`src/rtl/jk_excite_seq.sv`:
```
`default_nettype none
// ============================================================================
// Module   : jk_excite_seq
// Brief    : Drives a JK flip-flop bank toward a target word using the JK
//            excitation table, in direct (all bits) or step (one toggle) mode.
// Revision : 1.0  initial release
// ============================================================================
module jk_excite_seq #(
    parameter int WIDTH      = 4,
    parameter int MAX_DRIVES = 8
) (
    input  logic             clk,
    input  logic             rst,
    input  logic             cmd_valid,
    output logic             cmd_ready,
    input  logic [WIDTH-1:0] cmd_target,
    input  logic             cmd_step,
    input  logic [WIDTH-1:0] q_fb,
    output logic [WIDTH-1:0] j,
    output logic [WIDTH-1:0] k,
    output logic             busy,
    output logic             done,
    output logic             err
);

    localparam int               CNT_W   = $clog2(MAX_DRIVES + 1);
    localparam logic [CNT_W-1:0] MAX_CNT = CNT_W'(MAX_DRIVES);

    typedef enum logic [1:0] {
        S_IDLE   = 2'd0,
        S_DRIVE  = 2'd1,
        S_SETTLE = 2'd2,
        S_DONE   = 2'd3
    } state_t;

    state_t           state;
    state_t           state_nxt;
    logic [WIDTH-1:0] target;
    logic             step_mode;
    logic [CNT_W-1:0] drive_cnt;
    logic             err_r;

    logic [WIDTH-1:0] diff;
    logic [WIDTH-1:0] low_diff;
    logic             accept;
    logic             match;
    logic             exhausted;

    assign diff      = q_fb ^ target;
    // Two's-complement trick isolates the lowest set bit of the difference.
    assign low_diff  = diff & (-diff);
    assign match     = (diff == '0);
    assign exhausted = (drive_cnt == MAX_CNT);
    assign accept    = (state == S_IDLE) && cmd_valid;

    assign cmd_ready = (state == S_IDLE);
    assign busy      = (state == S_DRIVE) || (state == S_SETTLE);
    assign done      = (state == S_DONE);
    assign err       = err_r;

    always_ff @(posedge clk or posedge rst) begin
        if (rst) begin
            state     <= S_IDLE;
            target    <= '0;
            step_mode <= 1'b0;
            drive_cnt <= '0;
            err_r     <= 1'b0;
        end else begin
            state <= state_nxt;
            if (accept) begin
                target    <= cmd_target;
                step_mode <= cmd_step;
                drive_cnt <= '0;
                err_r     <= 1'b0;
            end
            if ((state == S_DRIVE) && !exhausted) begin
                drive_cnt <= drive_cnt + CNT_W'(1);
            end
            if ((state == S_SETTLE) && !match && exhausted) begin
                err_r <= 1'b1;
            end
        end
    end

    always_comb begin
        state_nxt = state;
        j         = '0;
        k         = '0;
        case (state)
            S_IDLE: begin
                if (cmd_valid) begin
                    state_nxt = S_DRIVE;
                end
            end
            S_DRIVE: begin
                if (step_mode) begin
                    j = low_diff;
                    k = low_diff;
                end else begin
                    // Set where target is 1 and q is 0; reset where target is 0 and q is 1.
                    j = diff & target;
                    k = diff & ~target;
                end
                state_nxt = S_SETTLE;
            end
            S_SETTLE: begin
                if (match || exhausted) begin
                    state_nxt = S_DONE;
                end else begin
                    state_nxt = S_DRIVE;
                end
            end
            S_DONE: begin
                state_nxt = S_IDLE;
            end
            default: begin
                state_nxt = S_IDLE;
            end
        endcase
    end

endmodule
`default_nettype wire

```
`config.mk`:
```
export PLATFORM = ihp-sg13g2
export DESIGN_NAME = jk_excite_seq
export DESIGN_NICKNAME = d
export VERILOG_FILES = /design/src/rtl/jk_excite_seq.sv
export SDC_FILE = /design/constraint.sdc
export NUM_CORES = 1
export LEC_CHECK = 0
export ABC_CLOCK_PERIOD_IN_PS = 2470
export BUFFER_PORTS_ARGS = -buffer_cell sg13g2_buf_4
export CAP_MARGIN = 30
export CORE_UTILIZATION = 31
export CTS_BUF_LIST = sg13g2_buf_16
export DETAILED_ROUTE_END_ITERATION = 12
export PLACE_DENSITY = 0.59
export SETUP_SLACK_MARGIN = 0.5
export SLEW_MARGIN = 5
export SYNTH_ARGS = -nofsm -noshare
export SYNTH_HDL_FRONTEND = slang
export SYNTH_SLANG_ARGS = --single-unit
```
`constraint.sdc`:
```
create_clock -name clk -period 2.47 [get_ports clk]
set_input_delay 0.6175 -clock clk [delete_from_list [all_inputs] [get_ports clk]]
set_output_delay 0.6175 -clock clk [all_outputs]
set_load 0.05 [all_outputs]
```
### Word level (Yosys, flattened, before mapping)

Index checks and enable logic that the tools add are counted.

* output and inout port bits: 12
* bits of input ports: 12
* bits in registers: 12
* logic and storage cells: 40

* bitwise logic cells: 5
* muxes and demuxes: 11
* add/subtract/negate cells: 2
* reduce and logical (&&, ||, !) cells: 12
* equality and inequality tests: 5

Operator list (count)
* 2-to-1 mux 4 bit: 6
* AND 4 bit: 3
* one-hot mux 2 bit (4 select lines): 1
* adder 4 x 1 -> 4 bit (second input constant): 1
* == test 2 bit (second input constant): 2
* == test 4 bit (second input constant): 1
* logical AND 1 bit: 4
* logical NOT 4 bit: 1
* 2-to-1 mux 2 bit: 2
* negation 4 bit: 1
* inverter 4 bit: 1
* nonzero test 2 bit: 2
* bitwise XOR 4 bit: 1
* == test 2 x 1 -> 1 bit (second input constant): 1
* logical NOT 1 bit: 2
* logical NOT 2 bit: 1
* logical OR 1 bit: 2
* 2-to-1 mux 1 bit: 2
* != test 2 bit (second input constant): 1

### Logic depth before layout (Yosys ltp)

Gate-level depths: netlist (run 1).

* depth in word-level cells: 6
* depth in mapped cells: 4
* depth with buffers taken out: 4

### Worst setup path after synthesis (run 1)

OpenSTA, ideal clock, no wires.

* path kind: input to output
* start point: in q_fb[0]
* end point: out j[3]
* arrival: 1.459 ns
* path buffers: 0
* setup slack: 0.393 ns
* data required time: 1.852 ns
* stages on the path: 4
* path through: xor2_1 -> nor3_2 -> a21oi_2 -> nor3_1

* word-level cells in the longest chain between the ends: 5

Ends and longest elaborated chain
* start, declared: RTL line 18 `input logic [WIDTH-1:0] q_fb,`
* bitwise XOR 4 bit: RTL line 49 `assign diff = q_fb ^ target;`
* negation 4 bit: RTL line 51 `assign low_diff = diff & (-diff);`
* AND 4 bit: RTL line 51
* 2-to-1 mux 4 bit: RTL line 96 `if (step_mode) begin`
* 2-to-1 mux 4 bit: RTL line 89 `case (state)`
* end, declared: RTL line 19 `output logic [WIDTH-1:0] j,`

No other way between the ends.

### Final worst setup path (run 1)

Ends and elaborated chain as after synthesis.

==> results.tsv, run 1 <==
metric	value	unit
status	completed	
syn_area_per_cell	15.6	um^2
initial_core_util	33.3	%
finalSetupViolations	0	
crit_type	input port to output pin	
std_cell_rows	16	
synth_top_area_share	45.4	%
ir_worst_vdd	0.00719	V
ys_ff_latch	12	
setup-tns-final	0	ns
via_per_inst	6.08	
die_h	99.6	um
p_clk_share	21.3	%
final_area	1840	um^2
use_metal4	0	%
synth.distinct_cells	25	
die_w	99.6	um
min_period_over_period	78.2	%
routedWlPerCell	22.7	um
worst_slack	0.538	ns
power_switching	362	uW
dieArea	9930	um^2
drc	0	
diodes	0	
ys.flop_type	dfrbpq_1	
vias	687	
max_stage_delay	0.18	ns
drive_gt1_share	32.7	%
swShare	33.1	%
tritoncts	built	
cts_buffer_depth	2	
hold_slack	0.292	ns
grt-busiest-layer	Metal2	
seqPwrFrac	38.5	%
path_cells	buf_4 > xor2_1 > nor3_2 > a21oi_2 > nor3_2 > buf_8	
yosys.area.top_type	dfrbpq_1	
hp-class	register to register	
io_buffers	23	
post-route-util	47.4	%
synthTopCellsByArea	dfrbpq_1, nor2b_1, a21oi_1	
rsz0062_at_grt	false	
p_int	732	uW
fin_skew	0.000641	ns
hold_violations	0	
core-area	3890	um^2
crit_path_frequent_cell	nor3_2	
yosysMostFrequentCell	dfrbpq_1	
max-cap-violations	0	
numClockSinks	12	
grt_pass1_vias	700	
min_from	drive_cnt[3]	
drv_fanout	0	
syn_to_final_growth	42.3	%
taps	0	
drt_iter0_markers	30	
worstPathArrival	1.31	ns
period_minus_slack	1.93	ns
cp-end-kind	output pin	
p_comb_share	40.2	%
finalWeightedCongestion	0.459	
crit_path_start_kind	input port	
clock.fmax	518	MHz
synth_area	1300	um^2
wirelength	2560	um
clk_pin_slew_worst_paths	0.02	ns
grt_usage	3.88	%
slew_violations	0	
first_pass_iters	4	
grt-ovfl-total	0	
ant_nets	0	
grt_antenna_before_repair	0	
worstMarginPinSlew	0.225	ns
io-pin-count	24	
clk_latency	0.12	ns
dp_slack	0.498	ns
h-tree-depth	1	
crit_path_start	q_fb[0]	
placed_cell_area	1660	um^2
syn_nets	95	
grt_max_degree	9	
numCtsBuffers	3	
relSlewSlack	91.0	%
power_density	593	nW/um^2
yosysSeqAreaShare	45.4	%
dp_hpwl	2080	um
final_nets	127	
yosysWarnings	1	
power_leakage	142	nW
required	1.85	ns
ctsRootBufferMaster	buf_16	
use_metal3	6.28	%
reg2reg_from	target[0]	
hold_buffers	0	
synthTopCellsByCount	dfrbpq_1, nor2b_1, a21oi_1, nor2_1, nor3_1	
crit_slowest_cell	nor3_2	
grtUsagemetal2	9.66	%
syn-instance-count	83	
cp_max_fo	4	
grt_first_pass_wirelength	4180	um
## flip-flops by register name (all words and copies together) (netlist names)
register and count:
drive_cnt 4, err 1, state 2, step_mode 1, target 4
## final timing paths
check / depth (start not counted) / slack, ns / to
worst max register to register: 5 / 1.52 / state[1]
worst min-delay path: 1 / 0.29 / drive_cnt[3]
worst min register to register: 1 / 0.29 / drive_cnt[3]
worst max-delay path: 6 / 0.54 / j[3]
max in group asynchronous: 3 / 1.39 / target[1]
min in group asynchronous: 2 / 0.78 / drive_cnt[0]
## through the flow
stage	total power, mW	cells
after global routing	1.15	113
after floorplan	0.711	83
after CTS	1.08	111
after detailed placement	0.838	108
after global placement	0.831	108
final	1.09	113
## cells in the final DEF, fill, tap and decap left out
cell type | Yosys | layout
nand3_1 | 5 | 5
a21oi_1 | 8 | 8
a21oi_2 | 1 | 1
buf_8 | 0 | 2
nand2b_1 | 3 | 3
nor2_1 | 8 | 7
nand2_2 | 1 | 1
and2_1 | 2 | 2
buf_4 | 0 | 21
nand4_1 | 1 | 1
nand3b_1 | 1 | 1
nor2b_1 | 9 | 9
nor4_2 | 1 | 1
and3_1 | 1 | 1
dfrbpq_1 | 12 | 12
o21ai_1 | 4 | 4
a22oi_1 | 1 | 1
buf_16 | 0 | 3
inv_1 | 3 | 3
nor2_2 | 1 | 2
nor3_2 | 1 | 5
buf_1 | 1 | 6
mux2_1 | 4 | 4
mux2_2 | 1 | 1
nand2_1 | 4 | 4
xor2_1 | 2 | 2
nor3_1 | 7 | 3
## power groups by stage
stage	sequential (mW)	combinational (mW)	clock [mW]
finish	0.421	0.440	0.233
global route	0.430	0.478	0.245
CTS	0.422	0.417	0.237
detailed placement	0.423	0.415	0
global placement	0.422	0.409	0
floorplan	0.405	0.306	0
## cell families (layout without fill, tap and decap cells)
family	count (synthesis)	after routing	synth area share, %
compound gates	14	14	10.4
buf+inv	5	35	2.52
flops	12	12	45.4
simple gates	45	45	32.4
xor+xnor	2	2	2.24
mux	5	5	7.14
## repair_timing
item,CTS,global route
pin swaps,1,4
setup buffers,0,2
gates cloned,0,0
gates resized for setup,0,5
endpoints found under the setup margin,1,4
## area by class of cell
class | instances | area [um^2]
Inverter | 3 | 16.3
Fill cell | 234 | 2050
Multi-Input combinational cell | 66 | 708
Clock buffer | 3 | 136
Timing Repair Buffer | 29 | 396
Sequential cell | 12 | 588
## worst max-delay path, delay by kind of cell
family / cells / cell delay, ns
XOR/XNOR: 1 / 0.12
AO/OA/AOI/OAI: 1 / 0.12
buffers and inverters: 2 / 0.18
AND/OR/NAND/NOR: 2 / 0.28
## routing by layer
metal	vias to the layer above	routed length, um
Metal2	316	1380
Metal3	12	1140
Metal4	0	38
Metal1	359	-
Metal5	-	0
(Power assumes the default switching activity.)
==> inputs of run 2 (changes only) <==
--- a/config.mk
+++ b/config.mk
@@ -5,13 +5,14 @@
 export SDC_FILE = /design/constraint.sdc
 export NUM_CORES = 1
 export LEC_CHECK = 0
-export ABC_CLOCK_PERIOD_IN_PS = 2470
+export ABC_AREA = 1
+export ABC_CLOCK_PERIOD_IN_PS = 1600
 export BUFFER_PORTS_ARGS = -buffer_cell sg13g2_buf_4
 export CAP_MARGIN = 30
 export CORE_UTILIZATION = 31
 export CTS_BUF_LIST = sg13g2_buf_16
 export DETAILED_ROUTE_END_ITERATION = 12
-export PLACE_DENSITY = 0.59
+export PLACE_DENSITY = 0.61
 export SETUP_SLACK_MARGIN = 0.5
 export SLEW_MARGIN = 5
 export SYNTH_ARGS = -nofsm -noshare
==> constraint.sdc (replaced) <==
create_clock -name clk -period 1.6 [get_ports clk]
set_input_delay 0.4 -clock clk [delete_from_list [all_inputs] [get_ports clk]]
set_output_delay 0.4 -clock clk [all_outputs]
set_load 0.05 [all_outputs]
==> results.tsv, run 2 <==
metric	value	unit	change
hold_violations	0		unchanged
ant_nets	0		unchanged
first_pass_iters	4		unchanged
drive_gt1_share	37.4	%	+4.7 points
worstPathArrival	1.02	ns	-0.29 ns
cts_buffer_depth	2		unchanged
grt_first_pass_wirelength	4110	um	-1.7%
worstMarginPinSlew	0.242	ns	+0.0165 ns
dp_hpwl	2040	um	-1.9%
hp-class	register to register		
syn_nets	107		+13%
finalWeightedCongestion	0.456		-0.70%
final_cell_mix	inv_1, buf_4		
syn_to_final_growth	56.8	%	
power_switching	662	uW	+83%
io_buffers	23		unchanged
wirelength	2620	um	+2.2%
drv_fanout	0		unchanged
ys.flop_type	dfrbpq_1		
clk_latency	0.12	ns	about the same
dp_slack	0.121	ns	-0.376 ns
seqPwrFrac	34.7	%	-3.8 points
synth_area	1310	um^2	+1.4%
power_leakage	138	nW	-2.5%
die_h	100	um	+0.45%
crit_type	input port to output pin		
grt_usage	3.90	%	+0.012 points
slew_violations	0		unchanged
swShare	34.2	%	+1.1 points
drc	0		unchanged
initial_core_util	33.5	%	+0.22 points
crit_path_start_kind	input port		
tritoncts	built		
grt-ovfl-total	0		unchanged
ctsRootBufferMaster	buf_16		
via_per_inst	5.27		-13%
io-pin-count	24		unchanged
cp_max_fo	3		-1
final_nets	145		+14%
vias	690		+0.44%
grt_pass1_vias	673		-3.9%
fin_skew	0.000676	ns	+0.0000353 ns
grt_max_degree	9		unchanged
numClockSinks	12		unchanged
max-cap-violations	0		unchanged
r2r_slack	0.66	ns	-0.86 ns
synthTopCellsByCount	inv_1, nand2_1, a21oi_1		
setup-tns-final	0	ns	unchanged
syn-instance-count	95		+14%
core-area	3920	um^2	+0.75%
p_int	1.27	mW	+74%
std_cell_rows	16		unchanged
grt_antenna_before_repair	0		unchanged
rsz0062_at_grt	true		
yosys.area.top_type	dfrbpq_1		
status	completed		
min_period_over_period	88.7	%	
worst_slack	0.181	ns	-0.357 ns
synthTopCellsByArea	dfrbpq_1, a21oi_1, nand2_1		
dieArea	10000	um^2	+0.91%
finalSetupViolations	0		unchanged
taps	0		unchanged
clock.fmax	705	MHz	
drt_iter0_markers	50		+67%
numCtsBuffers	3		unchanged
clk_pin_slew_worst_paths	0.02	ns	about the same
power_density	940	nW/um^2	+58%
period_minus_slack	1.42	ns	
relSlewSlack	90.4	%	-0.66 points
yosysWarnings	1		unchanged
p_clk_share	18.6	%	-2.7 points
routedWlPerCell	20.0	um	-12%
ir_worst_vdd	0.00996	V	+39%
ys_ff_latch	12		unchanged
synth.distinct_cells	18		-28%
die_w	100	um	+0.45%
required	1.20	ns	-0.65 ns
syn_area_per_cell	13.8	um^2	-11%
h-tree-depth	1		unchanged
reg_top3	drive_cnt: 4 flops, target: 4 flops, state: 2 flops		
synth_top_area_share	44.8	%	-0.63 points
cp-end-kind	output pin		
yosysSeqAreaShare	44.8	%	-0.63 points
p_comb_share	46.6	%	+6.4 points
diodes	0		unchanged
-- run 2: cell count changes after synthesis, moves of 5 or more --
cell     previous run  this run
inv_1               3        14
nor2b_1             9         2
nor3_1              7         0
xnor2_1             0         5
a21oi_1             8        13
nand2_1             4        14
-- run 2: metal layers --
layer	track usage [%]	wire length, um
Metal2	10.8	1540
Metal3	5.46	1030
Metal4	0	48
Metal5	0	0
-- run 2: power groups by stage --
stage	Combinational (mW)	Sequential [mW]	Clock, mW
2_1_floorplan	0.532	0.654	0
3_3_place_gp	0.729	0.662	0
3_5_place_dp	0.737	0.667	0
4_1_cts	0.848	0.664	0.366
5_1_grt	0.987	0.684	0.379
6_report	0.902	0.672	0.361
-- run 2: worst paths after layout --
check | cells past startpoint | startpoint | end
setup / recovery | 6 | q_fb[1] | k[2]
hold / removal | 2 | err | err
setup reg to reg | 9 | state[0] | drive_cnt[3]
hold reg to reg | 2 | err | err
max in group asynchronous | 3 | rst | state[0]
min in group asynchronous | 2 | rst | target[0]
-- run 2: worst max-delay path, stage by stage --
cell	delay, ns
buf_4	0.07
xnor2_1	0.12
nor2b_2	0.17
nand2_2	0.08
a21oi_2	0.08
buf_8	0.10
-- run 2: layout make-up --
cell class	instances	area [um^2]
inverter	15	99.8
sequential	12	591
timing repair buffer	34	543
multi-input combinational	67	689
clock buffer	3	136
fill	221	1860
-- run 2: cells by family (layout without fill, tap and decap cells) --
| logic type | after synthesis | in the layout | share of synthesized area (%) |
|---|---|---|---|
| xor gates and xnor gates | 5 | 5 | 5.52 |
| muxes | 1 | 1 | 1.38 |
| AOI/OAI and AO/OA | 18 | 18 | 12.4 |
| buffers and inverters | 16 | 52 | 7.46 |
| DFF | 12 | 12 | 44.8 |
| and+or+nand+nor | 43 | 43 | 28.5 |
-- run 2: repair_timing --
action                     in CTS  in global routing
setup endpoints to repair       9                  9
setup buffers                   4                  4
hold buffers                    0                  0
gates resized for setup        12                  8
pin swaps                       6                  3
-- run 2: per-stage QoR --
| step | total power, mW | cells | instance area (um^2) | util [%] | hold slack, ns |
|---|---|---|---|---|---|
| after global routing | 2.05 | 131 | 2060 | 52.5 | 0.328 |
| after floorplan | 1.19 | 95 | 1370 | - | 0.283 |
| final | 1.93 | 131 | 2060 | 52.5 | 0.301 |
| after detailed placement | 1.40 | 120 | 1710 | 43.6 | 0.296 |
| after global placement | 1.39 | 120 | 1710 | 43.6 | 0.283 |
| after CTS | 1.88 | 127 | 1990 | 50.8 | 0.305 |
==> inputs of run 3 (changes only) <==
--- a/config.mk
+++ b/config.mk
@@ -9,10 +9,12 @@
 export ABC_CLOCK_PERIOD_IN_PS = 1600
 export BUFFER_PORTS_ARGS = -buffer_cell sg13g2_buf_4
 export CAP_MARGIN = 30
-export CORE_UTILIZATION = 31
+export CELL_PAD_IN_SITES_DETAIL_PLACEMENT = 1
+export CELL_PAD_IN_SITES_GLOBAL_PLACEMENT = 2
+export CORE_UTILIZATION = 28
 export CTS_BUF_LIST = sg13g2_buf_16
 export DETAILED_ROUTE_END_ITERATION = 12
-export PLACE_DENSITY = 0.61
+export PLACE_DENSITY = 0.83
 export SETUP_SLACK_MARGIN = 0.5
 export SLEW_MARGIN = 5
 export SYNTH_ARGS = -nofsm -noshare
==> results.tsv, run 3 (same netlist as run 2, synthesis figures left out) <==
metric	value	unit	change
status	completed		
reg_top3	drive_cnt: 4 flops, target: 4 flops, state: 2 flops		
io_buffers	23		unchanged
crit_path_start	q_fb[0]		
setup-tns-final	0	ns	unchanged
seqPwrFrac	34.8	%	about the same
grt_max_degree	9		unchanged
std_cell_rows	17		+1
p_int	1.25	mW	-1.9%
grt_pass1_vias	738		+9.7%
grt-ovfl-total	0		unchanged
relSlewSlack	92.6	%	+2.3 points
final_nets	144		-0.69%
rsz0062_at_grt	true		
fin_skew	0.000542	ns	-0.000134 ns
syn_to_final_growth	55.4	%	
die_h	103	um	+3.4%
via_per_inst	5.25		-0.25%
drc	0		unchanged
routedWlPerCell	21.7	um	+8.7%
cts_buffer_depth	2		unchanged
hold_violations	0		unchanged
multi_input_area	697	um^2	+1.1%
cp-end-kind	output pin		
slew_violations	0		unchanged
reg2reg_depth	8		-1
post-route-util	46.6	%	-5.9 points
core-area	4380	um^2	+12%
initial_core_util	30.0	%	-3.5 points
fin_cells	130		-0.76%
p_clk_share	18.9	%	+0.3 points
place_inst	120		unchanged
h-tree-depth	1		unchanged
power_density	937	nW/um^2	-0.23%
r2r_slack	0.68	ns	+0.02 ns
dp_slack	0.127	ns	+0.00563 ns
ctsRootBufferMaster	buf_16		
power_switching	664	uW	+0.38%
min_delay_path_depth	2		unchanged
taps	0		unchanged
drv_fanout	0		unchanged
first_pass_iters	3		-1
die_w	103	um	+3.4%
nFillCells	309		+40%
tritoncts	built		
placed_cell_area	1710	um^2	unchanged
ant_nets	0		unchanged
final_area	2040	um^2	-0.88%
hp-class	register to register		
grt_antenna_before_repair	0		unchanged
drive_gt1_share	38.5	%	+1.1 points
clock.fmax	709	MHz	+0.54%
hold_buffers	0		unchanged
dieArea	10700	um^2	+6.9%
worstPathArrival	1.01	ns	about the same
numCtsBuffers	3		unchanged
power_leakage	152	nW	+10%
worstHoldEndpoint	err		
vias	683		-1.0%
cp_max_fo	2		-1
grt_usage	3.98	%	+0.080 points
p_comb_share	46.3	%	-0.3 points
grt_first_pass_wirelength	4560	um	+11%
clk_pin_slew_worst_paths	0.02	ns	about the same
drt_iter0_markers	38		-24%
max-cap-violations	0		unchanged
io-pin-count	24		unchanged
finalWeightedCongestion	0.457		+0.15%
final_cell_mix	inv_1, buf_4, dfrbpq_1		
reg2reg_from	state[0]		
crit_path_start_kind	input port		
min_period_over_period	88.2	%	-0.48 points
required	1.20	ns	about the same
ir_worst_vdd	0.0104	V	+4.7%
fin_total_pwr	1.91	mW	-1.1%
worstMarginPinSlew	0.185	ns	-0.0565 ns
wirelength	2820	um	+7.9%
clk_latency	0.12	ns	about the same
hold_slack	0.291	ns	-0.00961 ns
swShare	34.7	%	+0.52 points
period_minus_slack	1.41	ns	-0.00765 ns
ff_latch_area	590	um^2	-0.31%
dp_hpwl	2240	um	+9.9%
worst_slack	0.189	ns	+0.00765 ns
crit_type	input port to output pin		
r2r_end	drive_cnt[3]		
min_from	err		
diodes	0		unchanged
finalSetupViolations	0		unchanged
numClockSinks	12		unchanged
-- run 3: cell count changes in the layout (fill, tap and decap cells not counted), sizes merged --
cell,previous run,this run
buf,37,36
-- run 3: worst max path at each step --
stage,end,slack [ns]
2_1_floorplan,j[2],0.27
3_3_place_gp,j[2],0.13
3_5_place_dp,j[2],0.13
4_1_cts,j[2],0.19
5_1_grt,j[3],0.13
6_report,j[3],0.19
-- run 3: critical path, cell delays in order --
cell	delay, ns
buf_16	0.06
xnor2_1	0.10
nand2_2	0.09
nor2b_2	0.09
nand2_2	0.08
a21oi_2	0.09
buf_8	0.10
-- run 3: layout make-up --
type / instances / area share (%)
multi-input cells: 67 / 34.1
flip-flops and latches: 12 / 28.9
clock buffers: 3 / 6.67
inverters: 15 / 4.44
repair buffers: 33 / 25.9
-- run 3: per-layer routing --
layer   track usage, %  up-vias  share of wire, %  wire, um
Metal5               0        -                 0         0
Metal4               0        0              0.25         7
Metal3            6.05        2                41      1170
Metal2            10.4      294                58      1650
Metal1               -      387                 -         -
-- run 3: timing repair --
item	in CTS	in global routing
setup buffers	6	1
pin swaps	5	4
endpoints found under the setup margin	9	10
gates resized for setup	13	7
-- run 3: power groups by stage --
stage	clock (mW)	sequential [mW]	combinational [mW]
floorplan	0	0.654	0.532
global placement	0	0.662	0.732
detailed placement	0	0.665	0.747
CTS	0.367	0.662	0.874
global route	0.381	0.680	0.966
finish	0.361	0.666	0.886
